<file path="src/rtl/abc_sweep_pkg.sv">
// Shared types and constants for the A/B/C truth-table sweep stages.
// The golden table is F = A(B+C) indexed by {A,B,C}.
package abc_sweep_pkg;

  typedef enum logic [1:0] {
    IDLE = 2'd0,
    RUN  = 2'd1,
    DONE = 2'd2
  } sweep_state_t;

  localparam int VEC_W   = 3;
  localparam int NUM_VEC = 8;

  localparam logic [NUM_VEC-1:0] F_GOLDEN = 8'hE0;

  // Bit i set where the recorded sample disagrees with the golden table.
  function automatic logic [NUM_VEC-1:0] table_diff(
    input logic [NUM_VEC-1:0] recorded,
    input logic [NUM_VEC-1:0] golden
  );
    return recorded ^ golden;
  endfunction

endpackage

</file>
<file path="src/rtl/abc_settle_timer.sv">
// Settle counter: counts enabled cycles and flags the cycle on which the
// count equals LAST_COUNT, wrapping to zero on that same edge.
module abc_settle_timer #(
  parameter int unsigned LAST_COUNT = 1
) (
  input  logic clk,
  input  logic rst_n,
  input  logic clear,
  input  logic enable,
  output logic last
);

  localparam logic [3:0] LAST_C = 4'(LAST_COUNT);

  logic [3:0] count_r;
  logic       at_last_s;

  assign at_last_s = (count_r == LAST_C);
  assign last      = enable & at_last_s;

  // Count register: clear dominates, wraps after the last settle cycle.
  always_ff @(posedge clk or negedge rst_n) begin
    if (!rst_n) begin
      count_r <= 4'd0;
    end else if (clear) begin
      count_r <= 4'd0;
    end else if (enable) begin
      if (at_last_s) begin
        count_r <= 4'd0;
      end else begin
        count_r <= count_r + 4'd1;
      end
    end else begin
      count_r <= count_r;
    end
  end

endmodule

</file>
<file path="src/rtl/abc_sweep_recorder.sv">
// Sweeps {A,B,C} through all eight vectors, records F per vector and
// compares the recorded truth table against EXPECTED_F.
module abc_sweep_recorder
  import abc_sweep_pkg::*;
#(
  parameter int unsigned        SETTLE_CYCLES = 2,
  parameter logic [NUM_VEC-1:0] EXPECTED_F    = F_GOLDEN
) (
  input  logic               clk,
  input  logic               rst_n,
  input  logic               start,
  input  logic               abort,
  output logic               a_o,
  output logic               b_o,
  output logic               c_o,
  input  logic               f_i,
  output logic               busy,
  output logic               done,
  output logic               pass,
  output logic [NUM_VEC-1:0] result,
  output logic [NUM_VEC-1:0] mismatch
);

  localparam logic [VEC_W-1:0] LAST_IDX = VEC_W'(NUM_VEC - 1);

  sweep_state_t       state_r, state_nxt_s;
  logic [VEC_W-1:0]   index_r, index_nxt_s;
  logic [VEC_W-1:0]   abc_r, abc_nxt_s;
  logic               busy_r, busy_nxt_s;
  logic               done_r, done_nxt_s;
  logic               pass_r, pass_nxt_s;
  logic [NUM_VEC-1:0] result_r, result_nxt_s;
  logic [NUM_VEC-1:0] mismatch_r, mismatch_nxt_s;
  logic               tmr_clear_s;
  logic               tmr_en_s;
  logic               tmr_last_s;

  abc_settle_timer #(
    .LAST_COUNT (SETTLE_CYCLES - 1)
  ) u_settle (
    .clk    (clk),
    .rst_n  (rst_n),
    .clear  (tmr_clear_s),
    .enable (tmr_en_s),
    .last   (tmr_last_s)
  );

  // Next-state and next-output logic; every output is registered below.
  always_comb begin
    state_nxt_s    = state_r;
    index_nxt_s    = index_r;
    abc_nxt_s      = abc_r;
    busy_nxt_s     = busy_r;
    done_nxt_s     = 1'b0;
    pass_nxt_s     = pass_r;
    result_nxt_s   = result_r;
    mismatch_nxt_s = mismatch_r;
    tmr_clear_s    = 1'b1;
    tmr_en_s       = 1'b0;

    case (state_r)
      IDLE: begin
        abc_nxt_s  = {VEC_W{1'b0}};
        busy_nxt_s = 1'b0;
        if (start) begin
          state_nxt_s    = RUN;
          index_nxt_s    = {VEC_W{1'b0}};
          busy_nxt_s     = 1'b1;
          pass_nxt_s     = 1'b0;
          result_nxt_s   = {NUM_VEC{1'b0}};
          mismatch_nxt_s = {NUM_VEC{1'b0}};
        end else begin
          state_nxt_s = IDLE;
        end
      end

      RUN: begin
        tmr_clear_s = 1'b0;
        tmr_en_s    = 1'b1;
        if (abort) begin
          // Partial result stays visible; verdict outputs are left cleared.
          state_nxt_s = IDLE;
          index_nxt_s = {VEC_W{1'b0}};
          abc_nxt_s   = {VEC_W{1'b0}};
          busy_nxt_s  = 1'b0;
          tmr_clear_s = 1'b1;
          tmr_en_s    = 1'b0;
        end else if (tmr_last_s) begin
          result_nxt_s[index_r] = f_i;
          if (index_r == LAST_IDX) begin
            state_nxt_s    = DONE;
            abc_nxt_s      = {VEC_W{1'b0}};
            busy_nxt_s     = 1'b0;
            done_nxt_s     = 1'b1;
            pass_nxt_s     = (result_nxt_s == EXPECTED_F);
            mismatch_nxt_s = table_diff(result_nxt_s, EXPECTED_F);
          end else begin
            index_nxt_s = index_r + 3'd1;
            abc_nxt_s   = index_r + 3'd1;
          end
        end else begin
          state_nxt_s = RUN;
        end
      end

      DONE: begin
        state_nxt_s = IDLE;
        abc_nxt_s   = {VEC_W{1'b0}};
        busy_nxt_s  = 1'b0;
      end

      default: begin
        state_nxt_s = IDLE;
        index_nxt_s = {VEC_W{1'b0}};
        abc_nxt_s   = {VEC_W{1'b0}};
        busy_nxt_s  = 1'b0;
      end
    endcase
  end

  // State and output registers.
  always_ff @(posedge clk or negedge rst_n) begin
    if (!rst_n) begin
      state_r    <= IDLE;
      index_r    <= {VEC_W{1'b0}};
      abc_r      <= {VEC_W{1'b0}};
      busy_r     <= 1'b0;
      done_r     <= 1'b0;
      pass_r     <= 1'b0;
      result_r   <= {NUM_VEC{1'b0}};
      mismatch_r <= {NUM_VEC{1'b0}};
    end else begin
      state_r    <= state_nxt_s;
      index_r    <= index_nxt_s;
      abc_r      <= abc_nxt_s;
      busy_r     <= busy_nxt_s;
      done_r     <= done_nxt_s;
      pass_r     <= pass_nxt_s;
      result_r   <= result_nxt_s;
      mismatch_r <= mismatch_nxt_s;
    end
  end

  assign a_o      = abc_r[2];
  assign b_o      = abc_r[1];
  assign c_o      = abc_r[0];
  assign busy     = busy_r;
  assign done     = done_r;
  assign pass     = pass_r;
  assign result   = result_r;
  assign mismatch = mismatch_r;

endmodule

</file>
<file path="config.mk">
export PLATFORM = ihp-sg13g2
export DESIGN_NAME = abc_sweep_recorder
export DESIGN_NICKNAME = d
export VERILOG_FILES = /design/src/rtl/abc_sweep_pkg.sv /design/src/rtl/abc_settle_timer.sv /design/src/rtl/abc_sweep_recorder.sv
export SDC_FILE = /design/constraint.sdc
export NUM_CORES = 1
export LEC_CHECK = 0
export BUFFER_PORTS_ARGS = -buffer_cell sg13g2_buf_2
export CORE_MARGIN = 20
export CORE_UTILIZATION = 60
export DETAILED_ROUTE_END_ITERATION = 16
export PLACE_DENSITY = 0.91
export SKIP_CTS_REPAIR_TIMING = 1
export SLEW_MARGIN = 15
export SYNTH_ARGS = -nofsm -noshare
export SYNTH_HDL_FRONTEND = slang
export SYNTH_HIERARCHICAL = 1
export SYNTH_SLANG_ARGS = --single-unit
</file>
<file path="constraint.sdc">
create_clock -name clk -period 4.27 [get_ports clk]
set_clock_uncertainty 0.15 [all_clocks]
set_input_delay 0 -clock clk [delete_from_list [all_inputs] [get_ports clk]]
set_output_delay 0 -clock clk [all_outputs]
set_load 0.05 [all_outputs]
</file>
### Word-level counts from Yosys, hierarchy flattened

Index checks and enable logic that the tools add are counted.

* add/sub/neg operators: 2
* multipliers: 0
* divide/modulo/power cells: 0
* order comparisons: 2
* equality and inequality tests: 13
* shift-type cells: 0
* multiplexer cells: 46
* bitwise logic cells: 3
* reduce and logical (&&, ||, !) cells: 8

Operators with widths (number)
* 8-bit two-way mux: 6
* 8-bit case mux with 2 select lines: 2
* 3-bit two-way mux: 8
* 1-bit two-way mux: 18
* 4-bit two-way mux: 3
* 3-bit inequality test, second input constant: 3
* 3-bit case mux with 3 select lines: 1
* 8-bit bitwise mux: 1
* 8-bit equality test, second input constant: 1
* 2-bit inequality test, second input constant: 4
* 4-bit AND reduction: 2
* 2-bit two-way mux: 3
* 5-bit AND reduction: 1
* 4-bit by 1-bit adder with 4-bit output, second input constant: 1
* 4-bit by 1-bit equality test with 1-bit output, second input constant: 1
* 3-bit by 4-bit < comparator with 1-bit output, second input constant: 1
* 4-bit inequality test, second input constant: 1
* 1-bit case mux with 2 select lines: 2
* 2-bit case mux with 2 select lines: 1
* 2-bit nonzero test: 2
* 3-bit by 1-bit adder with 3-bit output, second input constant: 1
* 1-bit demux with 3-bit select: 1
* 3-bit equality test, second input constant: 1
* 3-bit by 1-bit greater-or-equal comparator with 1-bit output, second input constant: 1
* other kinds (8): 8

* flip-flop bits (word level): 31
* bits in latches: 0
* RAM bits: 0
* ROM bits: 0
* input bits: 5
* output and inout bits: 22
* logic and storage cells: 83
* memories kept: 0

### Logic depth before layout (Yosys ltp)

Gate-level depths: netlist of run 1.

* depth after elaboration: 10
* gate-level depth with buffers: 13
* depth with buffers taken out: 10

### Modules after synthesis

Netlist of run 1, hierarchy kept.

By module, submodules not included
* abc_sweep_recorder: times used 1, cells an instance 154, area an instance 2609.0 um^2, seq. area each 1322.7 um^2
* abc_settle_timer: times used 1, cells an instance 18, area an instance 335.7 um^2, seq. area each 196.0 um^2

### Worst setup path after synthesis of run 1

Ideal clock, no wire load.

* path type: register -> register
* start: register state_r[1]
* end: register mismatch_r[5] (netlist: mismatch[5])
* setup time: 118 ps
* arrival time: 1673 ps
* data required time: 4002 ps
* setup slack: 2329 ps
* cell stages (with the launch flop): 14
* path buffers: 3
* clock period less this slack: 1941 ps
* cell sequence: dfrbpq_1 -> nand2b_1 -> or2_1 -> buf_1 -> inv_2 -> buf_4 -> nand2_1 -> nor4_1 -> nand3b_1 -> a21oi_2 -> o21ai_1 -> buf_4 -> nor3_2 -> a21o_1

* cells in the longest elaborated chain, start to end: 5
* elaborated cells on any way between the ends: 11
* those cells by class: 5 x eq/ne; 2 x mux; 1 x bitwise; 3 x reduce/logical

Ends and longest elaborated chain
* from (decl): line abc_sweep_recorder.sv:26 `sweep_state_t state_r, state_nxt_s;`
* from (signal assigned): line abc_sweep_recorder.sv:133 `state_r <= state_nxt_s;`
* 2-bit by 1-bit equality test with 1-bit output: line abc_sweep_recorder.sv:61 `case (state_r)`
* 1-bit two-way mux: line abc_sweep_recorder.sv:61
* net tmr_en_s: line abc_sweep_recorder.sv:35 `logic tmr_en_s;`
* 1-bit bitwise AND: line abc_settle_timer.sv:19 `assign last = enable & at_last_s;`
* net tmr_last_s: line abc_sweep_recorder.sv:36 `logic tmr_last_s;`
* 2-bit inequality test (no line)
* 5-bit AND reduction (no line)
* to (signal assigned): line abc_sweep_recorder.sv:131 `mismatch_r <= {NUM_VEC{1'b0}};`
* to (signal assigned): line abc_sweep_recorder.sv:140 `mismatch_r <= mismatch_nxt_s;`
* to (decl): line abc_sweep_recorder.sv:33 `logic [NUM_VEC-1:0] mismatch_r, mismatch_nxt_s;`

The timed path passes the listed nets, and every way through them passes these cells.
A chain may end at the register's enable or synchronous reset.

### Final worst setup path of run 1

* start: register state_r[0]
* end: register mismatch_r[6] (netlist: mismatch[6])

* cells in the longest elaborated chain, start to end: 5
* elaborated cells on any way between the ends: 11
* those cells by class: 5 x eq/ne; 2 x mux; 1 x bitwise; 3 x reduce/logical

Ends and longest elaborated chain (line)
* 2-bit by 1-bit equality test with 1-bit output: abc_sweep_recorder.sv:61
* 1-bit two-way mux: abc_sweep_recorder.sv:61
* 1-bit bitwise AND: abc_settle_timer.sv:19
* net tmr_last_s: abc_sweep_recorder.sv:36
* 2-bit inequality test (no line)
* 5-bit AND reduction (no line)

The timed path passes the listed nets, and every way through them passes these cells.

==> results of run 1 <==
-- power groups by stage --
stage	sequential, W	combinational (W)	clock [W]
CTS	0.000413	0.0000631	0.000145
global route	0.000414	0.0000692	0.000157
global placement	0.000417	0.0000606	0
floorplan	0.000434	0.0000266	0
detailed placement	0.000418	0.0000630	0
finish	0.000413	0.0000644	0.000144
-- state kept, by name, summed over array words and instances, names as in the netlist --
register,flops
abc_r,3
busy,1
done,1
index_r,3
mismatch,8
pass,1
result,8
state_r,2
u_settle/count_r,4
-- routing by layer --
metal	routed length, µm	global-route usage, %	vias to the layer above
Metal1	-	-	705
Metal4	332	0.236	2
Metal2	2880	17.6	646
Metal5	15	0	-
Metal3	2320	10.2	58
-- worst register-to-register path: cells and delay by family, from the launching register on --
family                 cells  stage delay (ns)
buffers and inverters      2             0.29
flip-flops                 1             0.22
AO/OA/AOI/OAI              3             0.66
AND/OR/NAND/NOR            6             1.36
-- worst max-delay path by stage --
stage	end	slack (ns)	cells past startpoint
3_3_place_gp	mismatch[6]	1.85	11
3_5_place_dp	mismatch[6]	1.55	11
5_1_grt	mismatch[6]	1.19	11
6_report	mismatch[6]	1.48	11
4_1_cts	mismatch[6]	1.53	11
2_1_floorplan	mismatch[5]	2.33	13
-- Yosys cell counts --
cell type	n
nor3_2	1
a21oi_1	7
a21o_1	6
inv_1	10
nor2b_1	5
buf_4	2
xor2_1	2
nand2_1	11
nor3_1	6
nor4_1	1
mux2_1	12
or3_1	1
o21ai_1	18
inv_2	1
a221oi_1	1
a22oi_1	4
nand2b_1	11
nand3_1	7
or2_1	2
nand4_1	1
dfrbpq_1	31
buf_1	4
and2_1	1
xnor2_1	2
nor2_1	11
a21oi_2	1
nand3b_1	7
buf_2	3
and3_1	3
-- cell usage in the layout, fill, tap and decap left out, types with 3 or more instances in the layout --
| cell | instances |
|---|---|
| dfrbpq_1 | 31 |
| buf_2 | 26 |
| o21ai_1 | 18 |
| buf_1 | 14 |
| mux2_1 | 12 |
| nand2b_1 | 11 |
| inv_1 | 11 |
| nand2_1 | 11 |
| nor2_1 | 11 |
| buf_4 | 9 |
| nand3b_1 | 7 |
| nand3_1 | 7 |
| a21oi_1 | 7 |
| nor3_1 | 6 |
| a21o_1 | 6 |
| nor2b_1 | 5 |
| a22oi_1 | 4 |
| and3_1 | 3 |
| dlygate4sd3_1 | 3 |
-- final cells by class --
type | count | area, µm² | share of cell area [%]
timing repair buffer | 43 | 386 | 11.4
inverter | 11 | 61.7 | 1.82
clock inverter | 1 | 5.44 | 0.161
multi-input combinational | 121 | 1280 | 37.8
clock buffer | 9 | 131 | 3.86
sequential | 31 | 1520 | 44.9
-- cells by family (layout without fill, tap and decap cells) --
group           count (synthesis)  in the layout  synth area share, %
xor+xnor                        4              4                 1.97
simple gates                   68             68                 21.3
buf+inv                        20             64                 4.99
flops                          31             31                 51.6
mux                            12             12                 7.39
compound gates                 37             37                 12.7
-- through the flow --
| stage | power [W] | instances | worst slack [ns] |
|---|---|---|---|
| floorplan | 0.000461 | 172 | 2.33 |
| global placement | 0.000478 | 203 | 1.85 |
| detailed placement | 0.000481 | 203 | 1.55 |
| CTS | 0.000622 | 213 | 1.53 |
| global route | 0.000640 | 216 | 1.19 |
| finish | 0.000621 | 216 | 1.48 |
==> results.md, run 1 <==
- The number of H-tree levels is 3.
- The share of total power dissipated in the clock network is 23.1%.
- The final setup violation count is 0.
- The startpoint of the most critical setup path is state_r[0].
- The wire-length estimate of the detail-placed layout is 4490 µm.
- Power spread over the standard cell area amounts to 184 mW/mm².
- The signal on the critical path passes through nand2b_1, or2_1, inv_2, nand2_1, nor4_1, nand3b_1, a21oi_2, o21ai_1, buf_1, nor3_1, a21o_1.
- In this run the standard cell core region covers 0.00447 mm².
- The clock tree buffer depth is 2.
- In this run, the number of DRC markers left after iteration 0 of detailed routing was 194.
- The largest single stage delay on the critical path is 0.48 ns.
- For this configuration, the core starts out at a cell density of 65.8%.
- The kind of launch point of the worst setup path is a flip-flop.
- From left edge to right edge, the die measures 110 µm.
- The fraction of the yosys area taken by sequential cells is 51.6%.
- The count of clock tree sinks is 31.
- The share of synthesized area in the top cell type comes to 51.6%.
- After synthesis the cells add up to 0.00294 mm².
- The number of global-route vias before repair is 1386.
- In this run, synthesis produced a sequential element count of 31.
- The power share of the sequential group is 66.5%.
- For this design the total switching power over the nets is 0.000113 W.
- The die covers 0.0121 mm².
- After clock tree synthesis, the clock-pin slew on the worst setup and hold paths is 0.04 ns.
- The transition at the pin with the smallest max-transition slack is 0.592 ns.
- The clock reaches the later pin of the worst-skew pair after 0.21 ns.
- The fraction of the cycle the final worst path needs is 65.4%.
- The clock root buffer is buf_4.
- The final-report max-slew violation count is 0.
- Net switching is 18.1% of the power.
- The worst-path maximum fanout is 8.
- The internal power contribution is 0.000509 W.
- Setup repair after global routing left no endpoint under its margin.
- The number of nets in the finished design is 222.
- The signal arrival time at the worst endpoint is 2.74 ns.
- The number of synthesis warnings is 4.
- The number of I/O port buffers is 26.
- The worst setup path is captured at a flip-flop.
- Entering global routing, the biggest net connects 9 pins.
- After detailed routing, the average wire length per cell comes to 25.6 µm.
- The final route contains 1411 vias.
- The worst pin sits at a relative slew slack of 76.4%.
- The clock tree from TritonCTS is built.
- Ranked by total cell area, the synthesized netlist is headed by dfrbpq_1 (52%), mux2_1 (7.4%), o21ai_1 (5.5%), nand2b_1 (3.4%), nand3b_1 (3.0%).
- Across the VDD grid, the largest voltage drop is 1.07 mV.
- The number of max-fanout violations in the final report came to 0.
- In this run, CTS created clock tree buffers numbering 9.
- The area growth from synthesis to layout is 14.8%.
- The number of nets in the synthesized netlist is 177.
- Counting cells, the worst reg-to-reg path comes to 11.
- The number of antenna diodes in the final layout is 0.
- The setup path with the least slack is of type reg -> reg.
- Once placement finished, the instance area stood at 0.00320 mm².
- Among cell families on the critical path, the largest total delay comes from simple AND/OR/NAND/NOR gates.
- The flow ran to the end, and the final reports show no timing, DRC or antenna violations.
- Static timing analysis puts the maximum clock frequency at 358 MHz.
- After routing, the total negative slack on setup checks comes to 0 ns.
- The chip height is 110 µm.
- Hold timing on the final database bottoms out at a slack of 0.0389 ns.
- The number of antenna violations at the first check in global routing is 0.
- The per-instance average area after synthesis is 17.1 µm².
- The wire length of the first global-routing pass is 8950 µm.
- For this run, the detailed router's first-pass iteration total came to 4.
- The final layout contains routed wiring with a total length of 5540 µm.
- The total buffers and inverters traversed by the critical path is 2.
- At the worst endpoint, the required time is 4.22 ns.
- The largest area contributor in the netlist is dfrbpq_1.
- The relative contribution of combinational cells to total power is 10.4%.
- Once layout is complete, the utilization of the core stands at 75.6%.
- The post-layout instance area is 0.00338 mm².
- The final critical path time including I/O delays and setup is 2.79 ns.
- The number of remaining DRC errors is 0.
- In this run the critical register-to-register path is captured at mismatch[6].
- In the global route stage, overall resource usage came out at 6.78%.
- 27 I/O pins were placed.
- The fraction of final layout cells sized beyond drive strength 1 is 17.6%.
- Counting the fill cells in the layout gives 184.
- In this run the core area contains 17 standard-cell rows.
- Once detail routing completed, the nets flagged for antenna violations numbered 0.
- The tool flagged a number of max-cap violations equal to 0.
- The cell count after synthesis is 172.
- The flow inserted 0 tap cells.
- The class of the most critical hold timing path is in -> async.
- Across all register-to-register paths, the minimum setup slack is 1.48 ns.
- The source of the worst register-to-register timing path is state_r[0].
- For this design, the slowest cell found on the critical path is nor4_1.
- After synthesis, the netlist uses 29 different library cells.
- The global route total overflow is 0.
- The leakage power is 89.9 nW.
- At the end of routability-driven placement, the weighted congestion stood at 0.505.
- The total count of hold-check failures in the final report was 0.
- Dividing the detail-routed via count by the number of cells gives 6.53.
Power figures use the tool's default switching activity.
==> run 2, diff against run 1 <==
--- a/config.mk
+++ b/config.mk
@@ -5,11 +5,12 @@
 export SDC_FILE = /design/constraint.sdc
 export NUM_CORES = 1
 export LEC_CHECK = 0
+export ABC_AREA = 1
 export BUFFER_PORTS_ARGS = -buffer_cell sg13g2_buf_2
 export CORE_MARGIN = 20
-export CORE_UTILIZATION = 60
+export CORE_UTILIZATION = 50
 export DETAILED_ROUTE_END_ITERATION = 16
-export PLACE_DENSITY = 0.91
+export PLACE_DENSITY = 0.81
 export SKIP_CTS_REPAIR_TIMING = 1
 export SLEW_MARGIN = 15
 export SYNTH_ARGS = -nofsm -noshare
==> constraint.sdc (replaced) <==
create_clock -name clk -period 2.5 [get_ports clk]
set_clock_uncertainty 0.15 [all_clocks]
set_input_delay 0 -clock clk [delete_from_list [all_inputs] [get_ports clk]]
set_output_delay 0 -clock clk [all_outputs]
set_load 0.05 [all_outputs]
==> results.md, run 2 <==
- The fraction of the cycle the final worst path needs came to 88.1% (+23 points).
- The clock latency reported for the late side of the worst-skew pair is 0.22 ns (about the same).
- The estimated wirelength of the detail-placed design is 3780 µm (-16%).
- By area the synthesized netlist is led by dfrbpq_1 (54%), nand2_1 (10%), nand3_1 (6.4%), o21ai_1 (5.1%), inv_1 (5.0%).
- The number of nets in the finished design was 239 (+7.7%).
- The number of I/O port buffers was 26 (unchanged).
- The overall die width is 115 µm (+4.8%).
- STA classifies the critical path startpoint as a flip-flop.
- The fraction of the core area covered by cells at the end of the flow is 61.0% (-15 points).
- The post-synth net total came to 195 (+10%).
- Leaving out fill and tap cells, the most frequent cells in the layout are nand2_1 (39), dfrbpq_1 (31), inv_1 (27).
- The first-pass detailed-route iteration total is 4 (unchanged).
- The signal arrival time at the worst endpoint is 2.15 ns (-0.59 ns).
- The cell row count is 19 (+2).
- The DRC violation total after the first TritonRoute iteration is 49 (-75%).
- The worst-path maximum fanout is 8 (unchanged).
- The wire length per cell was 20.5 µm (-20%).
- The number of cells on the worst reg-to-reg path is 11 (unchanged).
- The count of placed standard cells including taps is 220 (+8.4%).
- The top-level I/O count is 27 (unchanged).
- The worst register-to-register path ends at mismatch[1].
- The post-route Metal2 wirelength is 2530 µm (-12%).
- The number of filler cells placed in the layout is 298 (+62%).
- The clock root buffer is buf_4.
- The number of antenna violations at the first check in global routing is 0 (unchanged).
- The per-instance average area after synthesis is 14.9 µm² (-13%).
- The number of global-route vias before repair was 1367 (-1.4%).
- The hold-critical path endpoint is result[7].
- The transition at the pin with the smallest max-transition slack is 0.287 ns (-0.306 ns).
- The final-report max-slew violation count is 0 (unchanged).
- The worst setup path is captured at a flip-flop.
- The final critical-path setup slack is 0.298 ns (-1.18 ns).
- The initial core utilization was 52.8% (-13 points).
- The register bit count reported by yosys was 31 (unchanged).
- The count of distinct cell types in the synthesized netlist was 20 (-31%).
- The cell count after synthesis came to 190 (+10%).
- The largest area contributor in the netlist is dfrbpq_1.
- The CTS buffer count is 9 (unchanged).
- The maximum vdd ir drop is 12.8 mV (+1100%).
- The final instance count without filler cells came to 233 (+7.9%).
- The weighted congestion reported at the end of routability-driven placement is 0.495 (-2.1%).
- The total count of hold-check failures in the final report is 1 (+1).
- The worst min-delay path startpoint is f_i.
- The global route total overflow is 0 (unchanged).
- The checks that failed: negative hold slack.
- The overall fraction of global-route tracks in use is 5.34% (-1.4 points).
- The worst slew slack as a fraction of its limit is 88.6% (+12 points).
- The class of the most critical hold timing path is in -> reg.
- The count of clock tree sinks is 31 (unchanged).
- The post-placement setup slack is 0.344 ns (-1.21 ns).
- The total number of tap cells is 0 (unchanged).
- By instance count, the leading cell after synthesis is nand2_1.
- The total length of routed wires is 4770 µm (-14%).
- The source of the worst register-to-register timing path is state_r[0].
- The number of max-capacitance violations reported is 0 (unchanged).
- Setup repair after global routing left no endpoint under its margin.
- The leakage power is 147 nW (+64%).
- The cell area after synthesis is 0.00284 mm² (-3.6%).
- The clock tree buffer depth came to 2 (unchanged).
- The final critical path time including I/O delays and setup was 2.20 ns (-0.592 ns).
- The endpoint required time on the critical path is 2.45 ns (-1.77 ns).
- The wire length on Metal4 was 105 µm (-68%).
- The diode insertion count for antenna repair was 0 (unchanged).
- The routed via count divided by cell count was 5.65 (-13%).
- The maximum frequency from static timing analysis is 454 MHz (+27%).
- The area enclosed by the die boundary is 0.0133 mm² (+9.8%).
- The number of remaining DRC errors was 0 (unchanged).
- Along the worst hold path, the cell count comes to 5.
- The core footprint is 0.00538 mm² (+20%).
- The run finished, with violations left.
- The number of max-fanout violations in the final report was 0 (unchanged).
- The residual antenna-violating net count after detailed routing is 0 (unchanged).
- The maximum number of pins on one net before global-route repair is 9 (unchanged).
- The final setup violation count came to 0 (unchanged).
- The number of H-tree levels is 3 (unchanged).
- The setup slack of the worst register-to-register path is 0.30 ns (-1.18 ns).
- The number of vias in the routed layout was 1317 (-6.7%).
- The final hold slack was -0.000544 ns (-0.0394 ns).
- The area growth from synthesis to layout is 15.5%.
- The chip height is 115 µm (+4.8%).
- The number of synthesis warnings is 4 (unchanged).
- In the synthesized netlist the dominant register cell turns out to be dfrbpq_1.
- The accumulated negative setup slack is 0 ns (unchanged).
- By startpoint and endpoint, the worst setup path is classified as reg -> reg.
- Sorting the synthesized cells by how often they occur yields nand2_1 (39), dfrbpq_1 (31), inv_1 (26), nand3_1 (20), nor2_1 (18).
- Leaving out fill and tap cells, the most frequent cell in the layout is nand2_1.
- The wire length on Metal3 was 2120 µm (-8.3%).
- The wire length of the first global-routing pass is 7930 µm (-11%).
- The clock transition at the registers of the reported paths was 0.03 ns (about the same).
- The fraction of the yosys area taken by sequential cells was 53.5% (+1.9 points).
- TritonCTS built the clock tree.
- The share of Yosys cell area claimed by the top area cell type is 53.5% (+1.9 points).
- The fraction of final layout cells sized beyond drive strength 1 was 19.3% (+1.7 points).
- The ratio of total power to cell area is 450 mW/mm² (+140%).
## run 2: cell count changes after synthesis, moves of 4 or more
cell	previous run	this run
nand3b_1	7	0
nor3_1	6	1
nand2b_1	11	3
nor2_1	11	18
a21o_1	6	1
mux2_1	12	5
a22oi_1	4	0
nand3_1	7	20
nand2_1	11	39
inv_1	10	26
## run 2: how the worst max path moves through the flow
stage / start / to / slack [ns] / cells after the start
floorplan: state_r[0] / pass / 0.76 / 13
global placement: state_r[0] / mismatch[1] / 0.43 / 11
detailed placement: state_r[0] / mismatch[1] / 0.34 / 11
CTS: state_r[0] / mismatch[1] / 0.33 / 11
global route: state_r[0] / mismatch[1] / 0.11 / 11
finish: state_r[0] / mismatch[1] / 0.30 / 11
## run 2: critical path: stages, from the launching register on
cell and delay, ns:
dfrbpq_1 0.19, inv_2 0.04, nor2_2 0.13, nand2_1 0.23
inv_1 0.19, inv_1 0.08, nor2_1 0.20, nand3_1 0.25
nand2_2 0.16, nand2_2 0.15, buf_1 0.16, mux2_1 0.16
## run 2: area by class of cell
cell class / count / area (µm²) / area share (%)
Inverter: 28 / 156 / 4.76
Sequential cell: 31 / 1520 / 46.3
Timing Repair Buffer: 39 / 357 / 10.9
Clock inverter: 1 / 5.44 / 0.166
Clock buffer: 9 / 131 / 3.98
Multi-Input combinational cell: 125 / 1110 / 33.9
## run 2: per-stage QoR
stage               area (µm²)  total power (W)  hold slack [ns]
finish                    3280          0.00147        -0.000544
floorplan                 2840          0.00112          -0.0530
global placement          3090          0.00123           0.0646
detailed placement        3090          0.00124           0.0681
CTS                       3230          0.00148           -0.161
global route              3280          0.00154           0.0221
## run 2: layer usage
| layer | GRT usage (%) | share of wire (%) | vias to the layer above |
|---|---|---|---|
| Metal5 | 0 | 0.23 | - |
| Metal1 | - | - | 722 |
| Metal4 | 0.317 | 2.2 | 2 |
| Metal2 | 13.5 | 53 | 564 |
| Metal3 | 8.24 | 45 | 29 |
## run 2: kinds of logic after synthesis
family / share of synthesized area, %
multiplexers: 3.20
AND/OR/NAND/NOR: 27.5
AO/OA/AOI/OAI: 8.44
buffers and inverters: 7.35
flip-flops: 53.5
## run 2: where the power goes
group / switching, W / internal [W] / total [W]
clock: 0.000109 / 0.000132 / 0.000241
combinational: 0.000275 / 0.000117 / 0.000393
sequential: 0.0000360 / 0.000805 / 0.000841
total: 0.000420 / 0.00105 / 0.00147
==> run 3, diff against run 2 <==
--- a/config.mk
+++ b/config.mk
@@ -10,7 +10,7 @@
 export CORE_MARGIN = 20
 export CORE_UTILIZATION = 50
 export DETAILED_ROUTE_END_ITERATION = 16
-export PLACE_DENSITY = 0.81
+export PLACE_DENSITY_LB_ADDON = 0.1
 export SKIP_CTS_REPAIR_TIMING = 1
 export SLEW_MARGIN = 15
 export SYNTH_ARGS = -nofsm -noshare
==> results.md, run 3 (synthesis gave the netlist of run 2 again) <==
- The worst slew slack as a fraction of its limit was 89.8% (+1.2 points).
- The wire length per cell is 20.4 µm (-0.44%).
- The number of filler cells placed in the layout came to 288 (-3.4%).
- The total length of routed wires is 4750 µm (-0.44%).
- The weighted congestion reported at the end of routability-driven placement was 0.506 (+2.2%).
- The worst setup path is captured at a flip-flop.
- The critical setup path kind is reg -> reg.
- The top cell types in the final layout, fill and taps aside, are nand2_1 (39), dfrbpq_1 (31), inv_1 (27).
- The number of max-fanout violations in the final report is 0 (unchanged).
- The ratio of total power to cell area is 448 mW/mm² (-0.49%).
- The cell row count was 19 (unchanged).
- The number of max-capacitance violations reported is 0 (unchanged).
- The critical path's largest stage delay came to 0.25 ns (about the same).
- The number of global-route vias before repair is 1391 (+1.8%).
- The number of H-tree levels came to 3 (unchanged).
- The number of vias in the routed layout is 1318 (+0.076%).
- The final setup violation count is 0 (unchanged).
- The overall fraction of global-route tracks in use is 5.26% (-0.083 points).
- The switching part of the total is 28.1% (-0.36 points).
- The wire length of the first global-routing pass is 7800 µm (-1.6%).
- On the critical path, the stage with the largest delay is an instance of nand3_1.
- The initial core utilization is 52.8% (unchanged).
- The maximum vdd ir drop is 2.28 mV (-82%).
- The final reports fail on negative hold slack.
- Setup repair after global routing left no endpoint under its margin.
- The clock group share of total power is 16.3% (about the same).
- The fraction of the cycle the final worst path needs is 86.6% (-1.4 points).
- The maximum number of pins on one net before global-route repair is 9 (unchanged).
- The leakage power is 147 nW (+0.27%).
- The global route total overflow came to 0 (unchanged).
- The overall die width came to 115 µm (unchanged).
- The count of clock tree sinks is 31 (unchanged).
- The area enclosed by the die boundary came to 0.0133 mm² (unchanged).
- The clock transition at the registers of the reported paths came to 0.03 ns (about the same).
- The routed via count divided by cell count is 5.66 (about the same).
- The critical path goes through inv_2, nor2_2, nand2_1, inv_1, inv_1, nor2_1, nand3_1, nand2_2, nand2_2, buf_1, mux2_1.
- The path class of the tightest hold or removal check is in -> reg.
- The DRC violation total after the first TritonRoute iteration came to 54 (+10%).
- The CTS buffer count is 9 (unchanged).
- The number of antenna violations at the first check in global routing is 0 (unchanged).
- The maximum frequency from static timing analysis was 462 MHz (+1.7%).
- The worst-path maximum fanout is 8 (unchanged).
- The number of nets in the finished design is 239 (unchanged).
- The total number of tap cells came to 0 (unchanged).
- STA classifies the critical path startpoint as a flip-flop.
- The number of cells on the worst reg-to-reg path is 11 (unchanged).
- The number of I/O port buffers is 26 (unchanged).
- The clock latency reported for the late side of the worst-skew pair is 0.22 ns (about the same).
- The fraction of the core area covered by cells at the end of the flow came to 61.0% (unchanged).
- The number of remaining DRC errors is 0 (unchanged).
- The estimated wirelength of the detail-placed design was 3800 µm (+0.52%).
- The clock tree buffer depth is 2 (unchanged).
- The area growth from synthesis to layout is 15.5% (unchanged).
- The accumulated negative setup slack is 0 ns (unchanged).
- The final critical path time including I/O delays and setup is 2.17 ns (-0.0360 ns).
- The count of cells along the worst hold path is 5 (unchanged).
- The final-report max-slew violation count came to 0 (unchanged).
- The top-level I/O count was 27 (unchanged).
- The final hold slack came to -0.00670 ns (-0.00616 ns).
- The first-pass detailed-route iteration total was 4 (unchanged).
- The diode insertion count for antenna repair came to 0 (unchanged).
- The chip height is 115 µm (unchanged).
- The internal power contribution is 0.00105 W (about the same).
- The clock root buffer is buf_4.
- The run finished, with violations left.
- The most common cell after layout, fill and taps aside is nand2_1.
- The power share of the sequential group is 57.1% (about the same).
- The endpoint required time on the critical path is 2.45 ns (about the same).
- The total count of hold-check failures in the final report came to 1 (unchanged).
- The relative contribution of combinational cells to total power is 26.6% (about the same).
- The residual antenna-violating net count after detailed routing is 0 (unchanged).
- The core footprint is 0.00538 mm² (unchanged).
- The signal arrival time at the worst endpoint is 2.12 ns (-0.03 ns).
- The fraction of final layout cells sized beyond drive strength 1 is 19.3% (unchanged).
- TritonCTS built the clock tree.
- The transition at the pin with the smallest max-transition slack is 0.257 ns (-0.0299 ns).
- The switching power is 0.000413 W (-1.7%).
==> run 3: metrics by stage <==
step	worst slack, ns	std cells	cell area [µm²]	power, W
2_1_floorplan	0.760	190	2840	0.00112
3_3_place_gp	0.469	220	3090	0.00123
3_5_place_dp	0.363	220	3090	0.00124
4_1_cts	0.342	230	3230	0.00148
5_1_grt	0.152	233	3280	0.00153
6_report	0.334	233	3280	0.00147
==> run 3: final cells by class <==
type	instances	area [µm²]	share of cell area, %
clock buffers	9	131	3.98
repair buffers	39	357	10.9
flip-flops and latches	31	1520	46.3
multi-input cells	125	1110	33.9
inverters	28	156	4.76
clock inverters	1	5.44	0.166
==> run 3: power by group through the flow <==
stage | clock network, W | registers, W | logic, W
6_report | 0.000239 | 0.000838 | 0.000390
5_1_grt | 0.000268 | 0.000845 | 0.000422
4_1_cts | 0.000246 | 0.000840 | 0.000394
3_5_place_dp | 0 | 0.000847 | 0.000393
3_3_place_gp | 0 | 0.000844 | 0.000390
2_1_floorplan | 0 | 0.000986 | 0.000136
==> run 3: worst paths after layout <==
path | start | end | slack, ns
setup / recovery | state_r[0] | mismatch[1] | 0.33
hold / removal | f_i | result[7] | -0.007
setup reg to reg | state_r[0] | mismatch[1] | 0.33
hold reg to reg | mismatch[6] | mismatch[6] | 0.14
max in group asynchronous | rst_n | abc_r[2] | 1.42
min in group asynchronous | rst_n | result[6] | 0.24
==> run 3: metal layers <==
metal / GRT usage [%] / part of all wire [%] / routed length, µm / vias to the layer above
Metal1: - / - / - / 716
Metal2: 12.4 / 48 / 2300 / 581
Metal3: 9.06 / 49 / 2340 / 21
Metal4: 0 / 2.2 / 106 / 0
Metal5: 0 / 0 / 0 / -
==> run 3: critical path, delay by kind of cell, from the launching register on <==
family | cells | cell delay [ns]
and+or+nand+nor | 6 | 1.06
buffers and inverters | 4 | 0.50
DFF | 1 | 0.19
muxes | 1 | 0.16
